Note: the PDK is modified. The flow below ran on IHP SG13G2 with a modified .lib file, in which the cells' delays, pin capacitances and power were randomly rescaled. The results are therefore not those of the original IHP SG13G2. The other PDK files (.lef, .gds, wire RC) are unchanged.

--- config.mk ---
export PLATFORM = ihp-sg13g2
export DESIGN_NAME = rr_arbiter
export DESIGN_NICKNAME = d
export VERILOG_FILES = /design/src/rtl/rr_arbiter.sv
export SDC_FILE = /design/constraint.sdc
export NUM_CORES = 1
export LEC_CHECK = 0
export ABC_CLOCK_PERIOD_IN_PS = 3000
export BUFFER_PORTS_ARGS = -buffer_cell sg13g2_buf_2
export CORE_UTILIZATION = 35
export CTS_CLUSTER_SIZE = 8
export DETAILED_ROUTE_END_ITERATION = 6
export LIB_FILES = /design/modified/sg13g2_stdcell_typ_1p20V_25C.lib
export MAX_ROUTING_LAYER = Metal4
export PLACE_DENSITY = 0.5
export SKIP_CTS_REPAIR_TIMING = 1
export SLEW_MARGIN = 30
export SYNTH_ARGS = -nofsm -noshare
export SYNTH_HDL_FRONTEND = slang
export SYNTH_SLANG_ARGS = --single-unit
--- constraint.sdc ---
create_clock -name clk_i -period 3 [get_ports clk_i]
set_input_delay 0.6 -clock clk_i [delete_from_list [all_inputs] [get_ports clk_i]]
set_output_delay 0.6 -clock clk_i [all_outputs]
set_load 0.02 [all_outputs]
--- src/rtl/rr_arbiter.sv ---
// Registered round-robin / fixed-priority arbiter with grant tenure and a bounded hold limit.
// One grant per clock at most. The owner keeps its grant while it requests, until MAX_HOLD
// cycles have elapsed. At tenure end the next owner is chosen in the same cycle, so there
// is no idle bubble between back-to-back grants.
module rr_arbiter #(
    parameter int unsigned NUM_PORTS = 4,
    parameter int unsigned MAX_HOLD  = 8,
    parameter int unsigned RR_MODE   = 1,
    localparam int unsigned ID_W     = $clog2(NUM_PORTS)
) (
    input  logic                 clk_i,
    input  logic                 rst_ni,
    input  logic [NUM_PORTS-1:0] req_i,
    output logic [NUM_PORTS-1:0] gnt_o,
    output logic                 gnt_valid_o,
    output logic [ID_W-1:0]      gnt_id_o
);

    // Counter only needs to reach MAX_HOLD; one dummy bit when the hold is unlimited.
    localparam int unsigned HC_W = (MAX_HOLD == 0) ? 1 : $clog2(MAX_HOLD + 1);

    typedef enum logic {StIdle, StGrant} state_t;

    state_t                r_state;
    logic [ID_W-1:0]       r_ptr;
    logic [HC_W-1:0]       r_hold_cnt;
    logic [NUM_PORTS-1:0]  r_gnt;
    logic                  r_gnt_valid;
    logic [ID_W-1:0]       r_gnt_id;

    logic                  w_owner_req;
    logic                  w_hold_expired;
    logic                  w_tenure_end;
    logic [ID_W-1:0]       w_ptr_next;
    logic [ID_W-1:0]       w_search_ptr;
    logic                  w_any;
    logic [ID_W-1:0]       w_win;
    logic [NUM_PORTS-1:0]  w_onehot;

    // Tenure end detection and the pointer the next search starts from.
    always_comb begin
        w_owner_req    = req_i[r_gnt_id];
        w_hold_expired = (MAX_HOLD != 0) && (r_hold_cnt == HC_W'(MAX_HOLD));
        w_tenure_end   = (r_state == StGrant) && (!w_owner_req || w_hold_expired);
        w_ptr_next     = r_ptr;
        if (w_tenure_end) begin
            if (RR_MODE != 0) begin
                // Owner moves to the back of the queue, so it wins only if alone.
                w_ptr_next = (r_gnt_id == ID_W'(NUM_PORTS - 1)) ? '0 : r_gnt_id + ID_W'(1);
            end else begin
                w_ptr_next = '0;
            end
        end
        w_search_ptr = (r_state == StGrant) ? w_ptr_next : r_ptr;
    end

    // Circular search starting at w_search_ptr; first asserted request wins.
    always_comb begin
        w_any = 1'b0;
        w_win = '0;
        for (int unsigned i = 0; i < NUM_PORTS; i++) begin
            if (!w_any && req_i[(32'(w_search_ptr) + i) % NUM_PORTS]) begin
                w_any = 1'b1;
                w_win = ID_W'((32'(w_search_ptr) + i) % NUM_PORTS);
            end
        end
    end

    // One-hot decode of the search winner.
    always_comb begin
        w_onehot        = '0;
        w_onehot[w_win] = 1'b1;
    end

    // Arbitration FSM with registered grant outputs.
    always_ff @(posedge clk_i or negedge rst_ni) begin
        if (!rst_ni) begin
            r_state     <= StIdle;
            r_ptr       <= '0;
            r_hold_cnt  <= '0;
            r_gnt       <= '0;
            r_gnt_valid <= 1'b0;
            r_gnt_id    <= '0;
        end else begin
            unique case (r_state)
                StIdle: begin
                    if (w_any) begin
                        r_state     <= StGrant;
                        r_gnt       <= w_onehot;
                        r_gnt_valid <= 1'b1;
                        r_gnt_id    <= w_win;
                        r_hold_cnt  <= HC_W'(1);
                    end else begin
                        r_gnt       <= '0;
                        r_gnt_valid <= 1'b0;
                    end
                end
                StGrant: begin
                    if (!w_tenure_end) begin
                        // Unlimited hold leaves the counter parked instead of wrapping.
                        if (MAX_HOLD != 0) begin
                            r_hold_cnt <= r_hold_cnt + HC_W'(1);
                        end
                    end else begin
                        r_ptr <= w_ptr_next;
                        if (w_any) begin
                            r_gnt       <= w_onehot;
                            r_gnt_valid <= 1'b1;
                            r_gnt_id    <= w_win;
                            r_hold_cnt  <= HC_W'(1);
                        end else begin
                            // gnt_id_o keeps the last owner while idle.
                            r_state     <= StIdle;
                            r_gnt       <= '0;
                            r_gnt_valid <= 1'b0;
                        end
                    end
                end
                default: r_state <= StIdle;
            endcase
        end
    end

    assign gnt_o       = r_gnt;
    assign gnt_valid_o = r_gnt_valid;
    assign gnt_id_o    = r_gnt_id;

endmodule

--- ihp-sg13g2_excerpts/config.mk ---
# Excerpt of ihp-sg13g2/config.mk
# A value set with ?= is a default, which the design's own settings replace.
export DONT_USE_CELLS += \
sg13g2_lgcp_1 \
sg13g2_sighold \
sg13g2_slgcp_1 \
sg13g2_dfrbp_2
export IO_PLACER_V ?= Metal2
export IO_PLACER_H ?= Metal3
export MIN_ROUTING_LAYER    ?= Metal2
export MAX_ROUTING_LAYER    ?= Metal5
--- ihp-sg13g2_excerpts/tech.lef ---
# Excerpt of ihp-sg13g2/lef/sg13g2_tech.lef
LAYER Metal1
  TYPE ROUTING ;
  DIRECTION HORIZONTAL ;
  PITCH 0.42 ;
  WIDTH 0.16 ;
END Metal1
LAYER Metal2
  TYPE ROUTING ;
  DIRECTION VERTICAL ;
  PITCH 0.48 ;
  WIDTH 0.20 ;
END Metal2
LAYER Metal3
  TYPE ROUTING ;
  DIRECTION HORIZONTAL ;
  PITCH 0.42 ;
  WIDTH 0.20 ;
END Metal3
LAYER Metal4
  TYPE ROUTING ;
  DIRECTION VERTICAL ;
  PITCH 0.48 ;
  WIDTH 0.20 ;
END Metal4
LAYER Metal5
  TYPE ROUTING ;
  DIRECTION HORIZONTAL ;
  PITCH 0.42 ;
  WIDTH 0.20 ;
END Metal5
# Excerpt of ihp-sg13g2/lef/sg13g2_stdcell.lef
SITE CoreSite
  CLASS CORE ;
  SIZE 0.48 BY 3.78 ;
END CoreSite
--- ihp-sg13g2_excerpts/setRC.tcl ---
# Excerpt of ihp-sg13g2/setRC.tcl
# kohm/um and pF/um, for estimates until the routed wires are extracted.
set_layer_rc -layer Metal2 -resistance 2.53519E-03 -capacitance 1.69121E-04
set_layer_rc -layer Metal3 -resistance 1.54329E-03 -capacitance 1.82832E-04
set_layer_rc -layer Metal4 -resistance 6.31424E-04 -capacitance 1.66454E-04
set_layer_rc -layer Metal5 -resistance 6.84051E-04 -capacitance 8.57431E-05
set_wire_rc -signal -resistance 2.07259E-03 -capacitance 1.73072E-04
set_wire_rc -clock -resistance 2.48603E-03 -capacitance 1.44812E-04
--- ihp-sg13g2_excerpts/modified/cells.lib ---
/* Modified .lib (not the original IHP SG13G2 values) */
/* Excerpt of the modified library that the flow read. It holds, for a selection of cell families,
   the type with the most instances after synthesis of the first run. Some cells of the worst setup
   path after layout of the first run are included. Delay tables are given for some arcs of that
   path, cut to the rows and columns near its slews and loads. Where several tables fit an arc's
   edges, the slowest sets its delay; tables that set no delay on this path are left out. The other
   tables are samples, cut to their first index points. Everything else is left out. */
/* /design/modified/sg13g2_stdcell_typ_1p20V_25C.lib (modified) */
library (sg13g2_stdcell_typ_1p20V_25C) {
  delay_model : table_lookup;
  capacitive_load_unit (1,pf);
  leakage_power_unit : "1pW";
  time_unit : "1ns";
  voltage_unit : "1V";
  nom_voltage : 1.2;
  power_lut_template (POWER_7x7ds1) {
    variable_1 : input_transition_time;
    variable_2 : total_output_net_capacitance;
  }
  lu_table_template (TIMING_DELAY_7x7ds1) {
    variable_1 : input_net_transition;
    variable_2 : total_output_net_capacitance;
  }
  power_lut_template (passive_POWER_7x1ds1) {
    variable_1 : input_transition_time;
  }
  cell (sg13g2_a21oi_1) {
    area : 9.072;
    cell_leakage_power : 238.112;
    pin (Y) {
      direction : "output";
      function : "!((A1*A2)+B1)";
    }
    pin (A1) {
      direction : "input";
      capacitance : 0.00316462;
    }
    pin (A2) {
      direction : "input";
      capacitance : 0.00320196;
    }
    pin (B1) {
      direction : "input";
      capacitance : 0.0030222;
    }
  }
  cell (sg13g2_a221oi_1) {
    area : 14.5152;
    pin (Y) {
      direction : "output";
      function : "!((A1*A2)+(B1*B2)+C1)";
      timing () {
        related_pin : "B2";
        timing_sense : negative_unate;
        timing_type : combinational;
        when : "(A1 * !A2 * B1 * !C1)";
        cell_rise (TIMING_DELAY_7x7ds1) {
          index_1 ("0.0186, 0.0966");
          index_2 ("0.001, 0.0234");
          values ( \
            "0.13739, 0.392832", \
            "0.174422, 0.432115" \
          );
        }
      }
    }
    pin (A1) {
      direction : "input";
      capacitance : 0.00311488;
    }
    pin (A2) {
      direction : "input";
      capacitance : 0.00315259;
    }
    pin (B1) {
      direction : "input";
      capacitance : 0.00307076;
    }
    pin (B2) {
      direction : "input";
      capacitance : 0.00317162;
    }
    pin (C1) {
      direction : "input";
      capacitance : 0.0029987;
    }
  }
  cell (sg13g2_and3_1) {
    area : 12.7008;
    cell_leakage_power : 170.128;
    pin (X) {
      direction : "output";
      function : "(A*B*C)";
      timing () {
        related_pin : "A";
        timing_sense : positive_unate;
        timing_type : combinational;
        cell_rise (TIMING_DELAY_7x7ds1) {
          index_1 ("0.0186, 0.0966, 0.174");
          index_2 ("0.001, 0.0234");
          values ( \
            "0.0854054, 0.157233", \
            "0.115615, 0.187927", \
            "0.137607, 0.211377" \
          );
        }
      }
    }
    pin (A) {
      direction : "input";
      capacitance : 0.00276393;
    }
    pin (B) {
      direction : "input";
      capacitance : 0.00274071;
    }
    pin (C) {
      direction : "input";
      capacitance : 0.0027495;
    }
  }
  cell (sg13g2_buf_2) {
    area : 9.072;
    pin (X) {
      direction : "output";
      function : "A";
      timing () {
        related_pin : "A";
        timing_sense : positive_unate;
        timing_type : combinational;
        cell_rise (TIMING_DELAY_7x7ds1) {
          index_1 ("0.0186, 0.0966");
          index_2 ("0.001, 0.0468");
          values ( \
            "0.0532649, 0.119892", \
            "0.088833, 0.156487" \
          );
        }
      }
    }
    pin (A) {
      direction : "input";
      capacitance : 0.00306453;
    }
  }
  cell (sg13g2_dfrbpq_1) {
    area : 48.9888;
    cell_leakage_power : 929.139;
    pin (Q) {
      direction : "output";
      function : "IQ";
      timing () {
        related_pin : "CLK";
        timing_sense : non_unate;
        timing_type : rising_edge;
        cell_rise (TIMING_DELAY_7x7ds1) {
          index_1 ("0.0186, 0.0966, 0.174");
          index_2 ("0.001, 0.0234");
          values ( \
            "0.179759, 0.254789", \
            "0.222965, 0.298657", \
            "0.252485, 0.328037" \
          );
        }
      }
    }
    pin (CLK) {
      direction : "input";
      capacitance : 0.00304665;
      internal_power () {
        rise_power (passive_POWER_7x1ds1) {
          index_1 ("0.0186, 0.0966, 0.174");
          values ( \
            "0.0104945, 0.0101275, 0.0101526" \
          );
        }
      }
    }
    pin (D) {
      direction : "input";
      capacitance : 0.00156158;
    }
    pin (RESET_B) {
      direction : "input";
      capacitance : 0.00559533;
    }
    ff (IQ,IQN) {
      clear : "RESET_B'";
      clocked_on : "CLK";
      next_state : "D";
    }
  }
  cell (sg13g2_inv_1) {
    area : 5.4432;
    cell_leakage_power : 95.1348;
    pin (Y) {
      direction : "output";
      function : "!(A)";
      timing () {
        related_pin : "A";
        timing_sense : negative_unate;
        timing_type : combinational;
        cell_fall (TIMING_DELAY_7x7ds1) {
          index_1 ("0.0186, 0.0966");
          index_2 ("0.001, 0.0234, 0.039");
          values ( \
            "0.022071, 0.0800845, 0.118335", \
            "0.0440495, 0.130813, 0.172585" \
          );
        }
      }
    }
    pin (A) {
      direction : "input";
      capacitance : 0.00278143;
    }
  }
  cell (sg13g2_mux2_2) {
    area : 19.9584;
    cell_leakage_power : 488.681;
    pin (X) {
      direction : "output";
      function : "(!S*A0)+(S*A1)";
      timing () {
        related_pin : "S";
        timing_sense : negative_unate;
        timing_type : combinational;
        when : "(A0 * !A1)";
        cell_rise (TIMING_DELAY_7x7ds1) {
          index_1 ("0.0966, 0.174, 0.3294");
          index_2 ("0.001, 0.0468");
          values ( \
            "0.268927, 0.398774", \
            "0.303882, 0.433569", \
            "0.353222, 0.483059" \
          );
        }
      }
    }
    pin (A0) {
      direction : "input";
      capacitance : 0.00299385;
    }
    pin (A1) {
      direction : "input";
      capacitance : 0.00310529;
    }
    pin (S) {
      direction : "input";
      capacitance : 0.00544555;
    }
  }
  cell (sg13g2_nand2_1) {
    area : 7.2576;
    cell_leakage_power : 124.306;
    pin (Y) {
      direction : "output";
      function : "!(A*B)";
      internal_power () {
        related_pin : "B";
        rise_power (POWER_7x7ds1) {
          index_1 ("0.0186, 0.0966, 0.174");
          index_2 ("0.001, 0.0234");
          values ( \
            "0.00264705, 0.00284726", \
            "0.00244003, 0.00266253", \
            "0.00259791, 0.00257885" \
          );
        }
      }
    }
    pin (A) {
      direction : "input";
      capacitance : 0.0032611;
    }
    pin (B) {
      direction : "input";
      capacitance : 0.00336528;
    }
  }
  cell (sg13g2_nand3_1) {
    area : 9.072;
    pin (Y) {
      direction : "output";
      function : "!(A*B*C)";
      timing () {
        related_pin : "B";
        timing_sense : negative_unate;
        timing_type : combinational;
        cell_fall (TIMING_DELAY_7x7ds1) {
          index_1 ("0.0186, 0.0966, 0.174");
          index_2 ("0.001, 0.0234");
          values ( \
            "0.0917015, 0.324466", \
            "0.136398, 0.383672", \
            "0.165871, 0.437931" \
          );
        }
      }
    }
    pin (A) {
      direction : "input";
      capacitance : 0.00325414;
    }
    pin (B) {
      direction : "input";
      capacitance : 0.00340072;
    }
    pin (C) {
      direction : "input";
      capacitance : 0.00336646;
    }
  }
  cell (sg13g2_nor2_1) {
    area : 7.2576;
    cell_leakage_power : 109.459;
    pin (Y) {
      direction : "output";
      function : "!(A+B)";
      timing () {
        related_pin : "A";
        timing_sense : negative_unate;
        timing_type : combinational;
        cell_rise (TIMING_DELAY_7x7ds1) {
          index_1 ("0.0186, 0.0966, 0.174");
          index_2 ("0.001, 0.0234, 0.039");
          values ( \
            "0.0419479, 0.172917, 0.262696", \
            "0.0656106, 0.20404, 0.294121", \
            "0.078468, 0.231196, 0.322426" \
          );
        }
      }
    }
    pin (A) {
      direction : "input";
      capacitance : 0.00389207;
    }
    pin (B) {
      direction : "input";
      capacitance : 0.0037364;
    }
  }
  cell (sg13g2_o21ai_1) {
    area : 9.072;
    cell_leakage_power : 187.427;
    pin (Y) {
      direction : "output";
      function : "!((A1+A2)*B1)";
      timing () {
        related_pin : "A1";
        timing_sense : negative_unate;
        timing_type : combinational;
        cell_rise (TIMING_DELAY_7x7ds1) {
          index_1 ("0.174, 0.3294");
          index_2 ("0.001, 0.0234");
          values ( \
            "0.149188, 0.371732", \
            "0.183636, 0.438223" \
          );
        }
      }
      internal_power () {
        related_pin : "B1";
        rise_power (POWER_7x7ds1) {
          index_1 ("0.0186, 0.0966, 0.174");
          index_2 ("0.001, 0.0234");
          values ( \
            "0.00167436, 0.0021821", \
            "0.00152273, 0.00194875", \
            "0.00166932, 0.00180573" \
          );
        }
      }
    }
    pin (A1) {
      direction : "input";
      capacitance : 0.00350641;
    }
    pin (A2) {
      direction : "input";
      capacitance : 0.00347422;
    }
    pin (B1) {
      direction : "input";
      capacitance : 0.00333802;
    }
  }
  cell (sg13g2_or4_1) {
    area : 14.5152;
    cell_leakage_power : 199.815;
    pin (X) {
      direction : "output";
      function : "(A+B+C+D)";
      timing () {
        related_pin : "A";
        timing_sense : positive_unate;
        timing_type : combinational;
        cell_rise (TIMING_DELAY_7x7ds1) {
          index_1 ("0.0186, 0.0966");
          index_2 ("0.001, 0.0234");
          values ( \
            "0.06755, 0.137191", \
            "0.11063, 0.180118" \
          );
        }
      }
    }
    pin (A) {
      direction : "input";
      capacitance : 0.00331245;
    }
    pin (B) {
      direction : "input";
      capacitance : 0.00319635;
    }
    pin (C) {
      direction : "input";
      capacitance : 0.00315442;
    }
    pin (D) {
      direction : "input";
      capacitance : 0.00304933;
    }
  }
  cell (sg13g2_xor2_1) {
    area : 14.5152;
    cell_leakage_power : 194.058;
    pin (X) {
      direction : "output";
      function : "(A^B)";
      timing () {
        related_pin : "A";
        timing_sense : non_unate;
        timing_type : combinational;
        cell_rise (TIMING_DELAY_7x7ds1) {
          index_1 ("0.0186, 0.0966");
          index_2 ("0.001, 0.0234");
          values ( \
            "0.0939619, 0.305067", \
            "0.139743, 0.358027" \
          );
        }
      }
    }
    pin (A) {
      direction : "input";
      capacitance : 0.00517074;
    }
    pin (B) {
      direction : "input";
      capacitance : 0.00462205;
    }
  }
}
(results with the modified .lib)
=== The excerpt's cells in the synthesized netlist of the first run ===
{| class="wikitable"
|+ Cells by type
! cell type !! number !! area (um2)
|-
| nand2_1 || 16 || 116.1
|-
| dfrbpq_1 || 14 || 685.8
|-
| o21ai_1 || 12 || 108.9
|-
| inv_1 || 9 || 49.0
|-
| nor2_1 || 7 || 50.8
|-
| mux2_2 || 5 || 99.8
|-
| a21oi_1 || 5 || 45.4
|-
| nand3_1 || 4 || 36.3
|-
| a221oi_1 || 2 || 29.0
|-
| or4_1 || 1 || 14.5
|-
| xor2_1 || 1 || 14.5
|-
| and3_1 || 1 || 12.7
|-
| types not in the excerpt (8) || 14 || 156.0
|-
| total || 91 || 1418.8
|}

=== Cell delays on the worst setup path of the routed design of the first run ===
Loads are pin plus wire capacitance. Wire resistance can move a delay away from a plain table lookup.

* Kind: input to register
* Input arrival: 0.6000 ns

{| class="wikitable"
|+ Arcs
! cell type !! arc !! edge in and out !! input wire delay (ns) !! input slew (ns) !! fanout !! load (pF) !! cell delay (ns) !! arrival at the output (ns)
|-
| buf_2 || A->X || rise->rise || 0.0000 || 0.0001 || 5 || 0.0212 || 0.0740 || 0.6740
|-
| mux2_2 || A1->X || rise->rise || 0.0001 || 0.0496 || 3 || 0.0141 || 0.2047 || 0.8788
|-
| inv_1 || A->Y || rise->fall || 0.0002 || 0.0814 || 1 || 0.0038 || 0.0498 || 0.9287
|-
| a221oi_1 || B2->Y || fall->rise || 0.0000 || 0.0325 || 1 || 0.0078 || 0.2211 || 1.1498
|-
| mux2_2 || S->X || rise->fall || 0.0001 || 0.2060 || 5 || 0.0228 || 0.4312 || 1.5811
|-
| mux2_2 || S->X || fall->rise || 0.0003 || 0.1110 || 2 || 0.0096 || 0.2997 || 1.8811
|-
| nand3_1 || B->Y || rise->fall || 0.0001 || 0.0705 || 3 || 0.0165 || 0.2895 || 2.1706
|-
| o21ai_1 || A1->Y || fall->rise || 0.0003 || 0.2898 || 1 || 0.0026 || 0.1927 || 2.3636
|}

* Arrival time: 2.3636 ns
* Data required time: 3.0036 ns
* Setup slack: 0.6400 ns

(results with the modified .lib)
==> results_dict.tcl, run 1 <==
set metrics [dict create \
    start_kind "input port" \
    required_ns 3.00 \
    num_vias 678 \
    core-area_mm2 0.003832 \
    crit_fanout 5 \
    wl_per_cell_um 23.13 \
    synth-xor-area-share_pct 1.023 \
    dp_hpwl_mm 2.017 \
    synth_compound_area_share_pct 17.13 \
    row_count 16 \
    antenna_found_initial 0 \
    seq_area_um2 685.8 \
    drv_slew 0 \
    htreeDepth 1 \
    routed_wl_mm 2.544 \
    final_nets 118 \
    synth.most_common_cell "nand2_1" \
    hold_slack_ns 0.3600 \
    numCtsBuffers 3 \
    clock-sinks 14 \
    nWellTaps 0 \
    wl_metal2_mm 1.429 \
    multiInputGateArea_um2 684.0 \
    drv_fanout 0 \
    tns_ns 0 \
    finalWorstSetupSlack_ns 0.6400 \
    fp.dieH_um 98.67 \
    synth.distinct_cells 20 \
    syn-num-nets 97 \
    crit_path_end_kind "flip-flop" \
    synth_comb_area_leader "simple AND/OR/NAND/NOR gates" \
    overflow 0 \
    synth_common_cells "nand2_1 (16), dfrbpq_1 (14), o21ai_1 (12), inv_1 (9), nor2_1 (7)" \
    ys_ff_latch 14 \
    io_pins 13 \
    clk_latency_ns 0.17 \
    total_power_uw 721.6 \
    grt_pass1_vias 724 \
    drc_errors 0 \
    max_freq_ghz 0.4237 \
    drtAntennaViolNets 0 \
    relSlewSlack_pct 81.26 \
    io_buffer_count 12 \
    synth_mux_area_share_pct 7.034 \
    antenna_cells 0 \
    pre_cts_ws_ns 0.4595 \
    setup_viol 0 \
    initial_core_util_pct 37.03 \
    syn_area_mm2 0.001419 \
    place.gp.congestion 0.5597 \
    peakVddDrop_v 0.002980 \
    rsz0062_at_grt "no" \
    die_w_um 98.67 \
    finalHoldViolations 0 \
    synth-simple-area-share_pct 23.02 \
    critPathArrivalTime_ns 2.36 \
    clock_path_buffers 2 \
    wl_metal4_um 21 \
    grt_usage_pct 5.714 \
    syn_avg_cell_area_um2 15.59 \
    outcome "completed" \
    routed_via_density 6.164 \
    wl_metal3_mm 1.093 \
    ys_seq_area_share_pct 48.34 \
    tightest_slew_ns 0.4700 \
    min_path_type "reg -> reg" \
    grt_start_max_net_pins 8 \
    yosysTopAreaCell "dfrbpq_1" \
    ys.warnings.count 1 \
    synthFlopType "dfrbpq_1" \
    maxCapViolations 0 \
    fill_cells 254 \
    clock-skew-final_ns 0.004220 \
    drive_gt1_share_pct 20.00 \
    clk_pin_slew_worst_paths_ns 0.08 \
    clockRootBuffer "buf_2" \
    synth_top_area_share_pct 48.34 \
    period_needed_ns 2.360 \
    syn_inst 91 \
    power.density_mw_per_mm2 455.6 \
    crit_type "in -> reg" \
    tritoncts "done" \
    area_growth_pct 11.64 \
    drt_iter0_drc 43 \
    dr.pass1.iters 4 \
    synth.area.top_cells "dfrbpq_1 (48%), nand2_1 (8.2%), o21ai_1 (7.7%)" \
    grt_pass1_wl_mm 4.240 \
    die_area_mm2 0.009736 \
    period_share_pct 78.67 \
    cellLeakagePower_nw 191.3 \
]
-- layer usage --
layer | GRT usage [%] | share of wire [%] | vias up
Metal1 | - | - | 364
Metal2 | 10.32 | 56 | 306
Metal3 | 6.546 | 43 | 8
Metal4 | 0 | 0.83 | 0
Metal5 | - | 0 | -
-- layout make-up --
type                            instances  area share, %
Timing Repair Buffer                   16          8.706
Multi-Input combinational cell         68          43.18
Sequential cell                        14          43.30
Inverter                                9          3.093
Clock buffer                            3          1.718
-- critical path: stages --
cell      delay [ns]
buf_2           0.07
mux2_2          0.20
inv_1           0.05
a221oi_1        0.22
mux2_2          0.43
mux2_2          0.30
nand3_1         0.29
o21ai_1         0.19
-- where the power goes --
part           total (mW)  switching (mW)  internal [mW]
clock network      0.0584          0.0384         0.0198
logic               0.300           0.162          0.138
registers           0.363          0.0399          0.323
-- logic make-up (layout without fill, tap and decap cells) --
logic type                Yosys count  after routing
DFF                                14             14
xor gates and xnor gates            1              1
muxes                               5              5
buffers and inverters               9             28
and+or+nand+nor                    38             38
AOI/OAI and AO/OA                  24             24
-- through the flow --
stage               cells  cell area (µm²)  utilization (%)
detailed placement    107             1557            40.63
global placement      107             1557            40.63
floorplan              91             1419                -
finish                110             1584            41.34
CTS                   110             1584            41.34
global route          110             1584            41.34
-- final timing paths --
kind / from / end / slack, ns / cells after the start
max: req_i[2] / gnt_o[3]$_DFFE_PN0P_ / 0.64 / 8
min: r_hold_cnt[0]$_DFF_PN0_ / r_hold_cnt[0]$_DFF_PN0_ / 0.36 / 1
max reg2reg: gnt_id_o[1]$_DFFE_PN0P_ / gnt_o[3]$_DFFE_PN0P_ / 0.70 / 7
min reg2reg: r_hold_cnt[0]$_DFF_PN0_ / r_hold_cnt[0]$_DFF_PN0_ / 0.36 / 1
max in group asynchronous: rst_ni / r_hold_cnt[1]$_DFF_PN0_ / 1.92 / 3
min in group asynchronous: rst_ni / gnt_valid_o$_DFFE_PN0P_ / 0.66 / 1
-- sequential cells by signal, indices dropped and copies added (netlist names) --
signal and cells:
gnt_id_o 2, gnt_o 4, gnt_valid_o 1, r_hold_cnt 4, r_ptr 2, r_state 1
-- layout by cell type (no fill, tap or decap) --
master    Yosys  routed
dfrbpq_1     14      14
or2_2         1       1
buf_1         0       4
a22oi_1       2       2
a21o_1        3       3
nand2_1      16      16
or2_1         1       1
o21ai_1      12      12
or4_1         1       1
a221oi_1      2       2
nand3_1       4       4
nand2b_1      3       3
buf_2         0      15
nor2b_1       1       1
inv_1         9       9
nor2_1        7       7
xor2_1        1       1
nor3_1        2       2
nor4_2        1       1
a21oi_1       5       5
and3_1        1       1
mux2_2        5       5
No activity file was read; power rests on OpenSTA's default activity.
==> run 2: changes to the inputs <==
--- a/config.mk
+++ b/config.mk
@@ -5,14 +5,14 @@
 export SDC_FILE = /design/constraint.sdc
 export NUM_CORES = 1
 export LEC_CHECK = 0
-export ABC_CLOCK_PERIOD_IN_PS = 3000
+export ABC_CLOCK_PERIOD_IN_PS = 2060
 export BUFFER_PORTS_ARGS = -buffer_cell sg13g2_buf_2
 export CORE_UTILIZATION = 35
 export CTS_CLUSTER_SIZE = 8
 export DETAILED_ROUTE_END_ITERATION = 6
 export LIB_FILES = /design/modified/sg13g2_stdcell_typ_1p20V_25C.lib
 export MAX_ROUTING_LAYER = Metal4
-export PLACE_DENSITY = 0.5
+export PLACE_DENSITY = 0.52
 export SKIP_CTS_REPAIR_TIMING = 1
 export SLEW_MARGIN = 30
 export SYNTH_ARGS = -nofsm -noshare
==> constraint.sdc (replaced) <==
create_clock -name clk_i -period 2.06 [get_ports clk_i]
set_input_delay 0.412 -clock clk_i [delete_from_list [all_inputs] [get_ports clk_i]]
set_output_delay 0.412 -clock clk_i [all_outputs]
set_load 0.02 [all_outputs]
(results with the modified .lib)
==> run 2 against run 1 <==
Combinational power is 72% higher. Total power up 56%. First-iteration DRC count is 35% lower. Largest cell class unchanged. Critical endpoint is now gnt_o[1]$_DFFE_PN0P_. Wire length is 6.9% higher. Sequential power increased by 42%.
==> results_dict.tcl, run 2 (synthesis results as in run 1) <==
set metrics [dict create \
    finalHoldViolations 0 \
    routed_via_density 5.908 \
    tns_ns 0 \
    antenna_cells 0 \
    routed_wl_mm 2.720 \
    fill_cells 246 \
    grt_pass1_vias 760 \
    drive_gt1_share_pct 21.54 \
    clockRootBuffer "buf_2" \
    peakVddDrop_v 0.003918 \
    period_needed_ns 2.036 \
    multiInputGateArea_um2 687.7 \
    numCtsBuffers 3 \
    io_pins 13 \
    drv_slew 0 \
    max_freq_ghz 0.4912 \
    outcome "completed" \
    crit_path_end_kind "flip-flop" \
    fp.dieH_um 98.67 \
    tritoncts "done" \
    maxCapViolations 0 \
    clk_pin_slew_worst_paths_ns 0.08 \
    grt_usage_pct 5.868 \
    mostFrequentLayoutCells "buf_1 (22), buf_2 (17), nand2_1 (15)" \
    wl_metal4_um 74 \
    clk_latency_ns 0.18 \
    period_share_pct 98.83 \
    clock_path_buffers 2 \
    final_area_mm2 0.001742 \
    hold_slack_ns 0.3640 \
    num_vias 768 \
    wl_metal3_mm 1.187 \
    total_power_mw 1.128 \
    rsz0062_at_grt "yes" \
    dp_hpwl_mm 2.093 \
    clock-skew-final_ns 0.01019 \
    dpl_cell_area_mm2 0.001678 \
    die_w_um 98.67 \
    initial_core_util_pct 37.03 \
    row_count 16 \
    setup_viol 0 \
    min_path_type "reg -> reg" \
    die_area_mm2 0.009736 \
    final_nets 137 \
    seq_area_um2 689.5 \
    crit_fanout 5 \
    cellLeakagePower_nw 181.7 \
    drt_iter0_drc 28 \
    r2r_cells 8 \
    start_kind "flip-flop" \
    fin_util_pct 45.45 \
    htreeDepth 1 \
    grt_start_max_net_pins 9 \
    dr.pass1.iters 4 \
    grt_pass1_wl_mm 4.377 \
    wl_metal2_mm 1.458 \
    core-area_mm2 0.003832 \
    antenna_found_initial 0 \
    relSlewSlack_pct 90.67 \
    overflow 0 \
    io_buffer_count 12 \
    final_common_cell "buf_1" \
    drv_fanout 0 \
    crit_type "reg -> reg" \
    area_growth_pct 22.76 \
    critPathArrivalTime_ns 2.05 \
    whs_path_depth 2 \
    top_layer "Metal4" \
    place.gp.congestion 0.5599 \
    clock-sinks 14 \
    tightest_slew_ns 0.2339 \
    drc_errors 0 \
    power.density_mw_per_mm2 647.4 \
    wl_per_cell_um 20.92 \
    required_ns 2.08 \
    nWellTaps 0 \
    drtAntennaViolNets 0 \
]
-- run 2: final cells by class --
class,instances,area share [%]
clock buffer,4,1.979
inverter,9,2.917
multi-input combinational,68,39.48
sequential,14,39.58
timing repair buffer,35,16.04
-- run 2: path summary, 6_finish.rpt --
check / from / to / slack, ns
max: gnt_id_o[1]$_DFFE_PN0P_ / gnt_o[1]$_DFFE_PN0P_ / 0.02
min: gnt_valid_o$_DFFE_PN0P_ / gnt_valid_o$_DFFE_PN0P_ / 0.36
max reg2reg: gnt_id_o[1]$_DFFE_PN0P_ / gnt_o[1]$_DFFE_PN0P_ / 0.02
min reg2reg: gnt_valid_o$_DFFE_PN0P_ / gnt_valid_o$_DFFE_PN0P_ / 0.36
max in group asynchronous: rst_ni / gnt_o[3]$_DFFE_PN0P_ / 1.25
min in group asynchronous: rst_ni / r_hold_cnt[0]$_DFF_PN0_ / 0.49
-- run 2: metrics by stage --
stage | setup slack, ns | cells
6_report | 0.02414 | 130
2_1_floorplan | 0.007087 | 91
5_1_grt | -0.1352 | 130
3_5_place_dp | -0.1163 | 123
4_1_cts | -0.03026 | 127
3_3_place_gp | -0.09914 | 123
-- run 2: critical path, stage by stage, from the launching register on --
cell,delay (ns)
dfrbpq_2,0.26
mux2_2,0.28
inv_2,0.04
a221oi_1,0.19
mux2_2,0.42
mux2_2,0.30
nand3_1,0.16
buf_2,0.12
o21ai_1,0.11
-- run 2: per-layer routing --
layer,vias to the layer above,GRT usage (%)
Metal5,-,-
Metal3,12,6.623
Metal1,402,-
Metal2,354,10.73
Metal4,0,0
-- run 2: where the power goes --
group          total (mW)  switching, mW  internal, mW
Combinational       0.517          0.274         0.243
Sequential          0.514         0.0419         0.473
Clock              0.0962         0.0618        0.0343
==> run 3: changes to the inputs <==
--- a/config.mk
+++ b/config.mk
@@ -8,6 +8,7 @@
 export ABC_CLOCK_PERIOD_IN_PS = 2060
 export BUFFER_PORTS_ARGS = -buffer_cell sg13g2_buf_2
 export CORE_UTILIZATION = 35
+export CTS_BUF_LIST = sg13g2_buf_8
 export CTS_CLUSTER_SIZE = 8
 export DETAILED_ROUTE_END_ITERATION = 6
 export LIB_FILES = /design/modified/sg13g2_stdcell_typ_1p20V_25C.lib
(results with the modified .lib)
==> run 3 against run 2 <==
Clock-buffer cell count shrank 1. Sequential share of layout area shrank 1.6 points. Via count shrank 0.13%. Wire length grew 0.44%. Utilization grew 1.8 points. Total power grew 7.7%. Cell area grew 4.0%. Die area is the same. Cell count is the same. Critical path depth grew 1. Global-route usage grew 0.15 points. Clock power grew 86%. Critical endpoint unchanged. Largest cell class unchanged. Largest power group is now registers.
==> results_dict.tcl, run 3 (synthesis results as in run 1) <==
set metrics [dict create \
    cpMaxStageDelayCell "mux2_2" \
    power.density_mw_per_mm2 670.5 \
    grt_pass1_vias 761 \
    die_w_um 98.67 \
    grt_usage_pct 6.022 \
    tritoncts "done" \
    min_path_type "reg -> reg" \
    dp_hpwl_mm 2.093 \
    relSlewSlack_pct 90.91 \
    start_kind "input port" \
    drv_slew 0 \
    crit_fanout 4 \
    drt_iter0_drc 45 \
    antenna_found_initial 0 \
    crit_family "multiplexers" \
    clk_latency_ns 0.13 \
    grt_pass1_wl_mm 4.478 \
    swShare_pct 31.77 \
    min_to "gnt_valid_o$_DFFE_PN0P_" \
    row_count 16 \
    io_buffer_count 12 \
    num_vias 767 \
    crit_type "in -> reg" \
    seqPwrFrac_pct 42.7 \
    final_common_cell "buf_1" \
    routed_wl_mm 2.732 \
    netSwitchingPower_uw 385.7 \
    critPathArrivalTime_ns 1.98 \
    place.gp.congestion 0.5599 \
    cp_slowest_stage_delay_ns 0.42 \
    die_area_mm2 0.009736 \
    path_cells "buf_8 > mux2_2 > inv_2 > a221oi_1 > mux2_2 > mux2_2 > nand3_1 > buf_2 > o21ai_1" \
    initial_core_util_pct 37.03 \
    tightest_slew_ns 0.2278 \
    nWellTaps 0 \
    wl_per_cell_um 21.02 \
    dr.pass1.iters 4 \
    antenna_cells 0 \
    fin_util_pct 47.25 \
    reg2reg_to "gnt_o[1]$_DFFE_PN0P_" \
    final_nets 137 \
    clockRootBuffer "buf_8" \
    final_area_mm2 0.001811 \
    numCtsBuffers 3 \
    finalHoldViolations 0 \
    mostFrequentLayoutCells "buf_1 (21), nand2_1 (16), dfrbpq_1 (13)" \
    power_frac_comb_pct 42.5 \
    setup_viol 0 \
    drtAntennaViolNets 0 \
    drive_gt1_share_pct 20.77 \
    cellLeakagePower_nw 179.7 \
    finalWorstSetupSlack_ns 0.03834 \
    maxCapViolations 0 \
    area_growth_pct 27.62 \
    clock_path_buffers 2 \
    crit_path_end_kind "flip-flop" \
    path_buf_inv 3 \
    period_needed_ns 2.022 \
    io_pins 13 \
    core-area_mm2 0.003832 \
    pre_cts_ws_ns -0.1163 \
    cpMostUsedCell "mux2_2" \
    total_power_mw 1.214 \
    dpl_cell_area_mm2 0.001678 \
    rsz0062_at_grt "yes" \
    required_ns 2.02 \
    ff2ff_setup_slack_ns 0.05 \
    drc_errors 0 \
    period_share_pct 98.14 \
    p_int_uw 828.2 \
    power_frac_clock_pct 14.7 \
    drv_fanout 0 \
    routed_via_density 5.900 \
    overflow 0 \
    max_freq_ghz 0.4946 \
    fp.dieH_um 98.67 \
    r2r_cells 8 \
    grt_start_max_net_pins 9 \
    r2r_start "gnt_id_o[1]$_DFFE_PN0P_" \
    peakVddDrop_v 0.005422 \
    whs_path_depth 2 \
    clock-skew-final_ns 0.004483 \
    outcome "completed" \
    clock-sinks 14 \
    htreeDepth 1 \
    hold_slack_ns 0.3487 \
    hold_start "gnt_valid_o$_DFFE_PN0P_" \
    clk_pin_slew_worst_paths_ns 0.03 \
]
## run 3: worst max path at each step
stage	startpoint	end	slack, ns	depth (start not counted)
finish	req_i[0]	gnt_o[1]$_DFFE_PN0P_	0.04	9
global route	gnt_id_o[1]$_DFFE_PN0P_	gnt_id_o[0]$_DFFE_PN0P_	-0.12	8
CTS	req_i[0]	gnt_o[1]$_DFFE_PN0P_	-0.01	9
detailed placement	req_i[0]	gnt_id_o[0]$_DFFE_PN0P_	-0.12	9
global placement	req_i[0]	gnt_o[1]$_DFFE_PN0P_	-0.1	9
floorplan	req_i[0]	gnt_o[3]$_DFFE_PN0P_	0.007	7
## run 3: routing by layer
metal,track usage [%],wire [µm],up-vias
Metal4,0,22,0
Metal3,6.508,1164,10
Metal1,-,-,406
Metal5,-,0,-
Metal2,11.40,1545,351
## run 3: final cells by class
cell class	instances	area (µm²)
inverters	9	50.80
multi-input cells	68	687.7
clock inverters	1	5.443
clock buffers	3	70.76
flip-flops and latches	14	687.7
repair buffers	35	308.4
fillers	240	2021
## run 3: through the flow
step / setup TNS [ns] / instances
floorplan: 0 / 91
global route: -0.4095 / 130
CTS: -0.01421 / 127
finish: 0 / 130
detailed placement: -0.4235 / 123
global placement: -0.3250 / 123
## run 3: power by group through the flow
stage                     registers (mW)  clock network, mW  logic [mW]
after global placement             0.521                  0       0.498
after global routing               0.527              0.195       0.572
after floorplan                    0.559                  0       0.293
after detailed placement           0.525                  0       0.496
after CTS                          0.521              0.184       0.504
final                              0.519              0.179       0.516
## run 3: tightest hold or removal path, stage by stage (launching register included)
cell      delay (ns)
dfrbpq_1        0.20
inv_1           0.04
a21oi_1         0.07
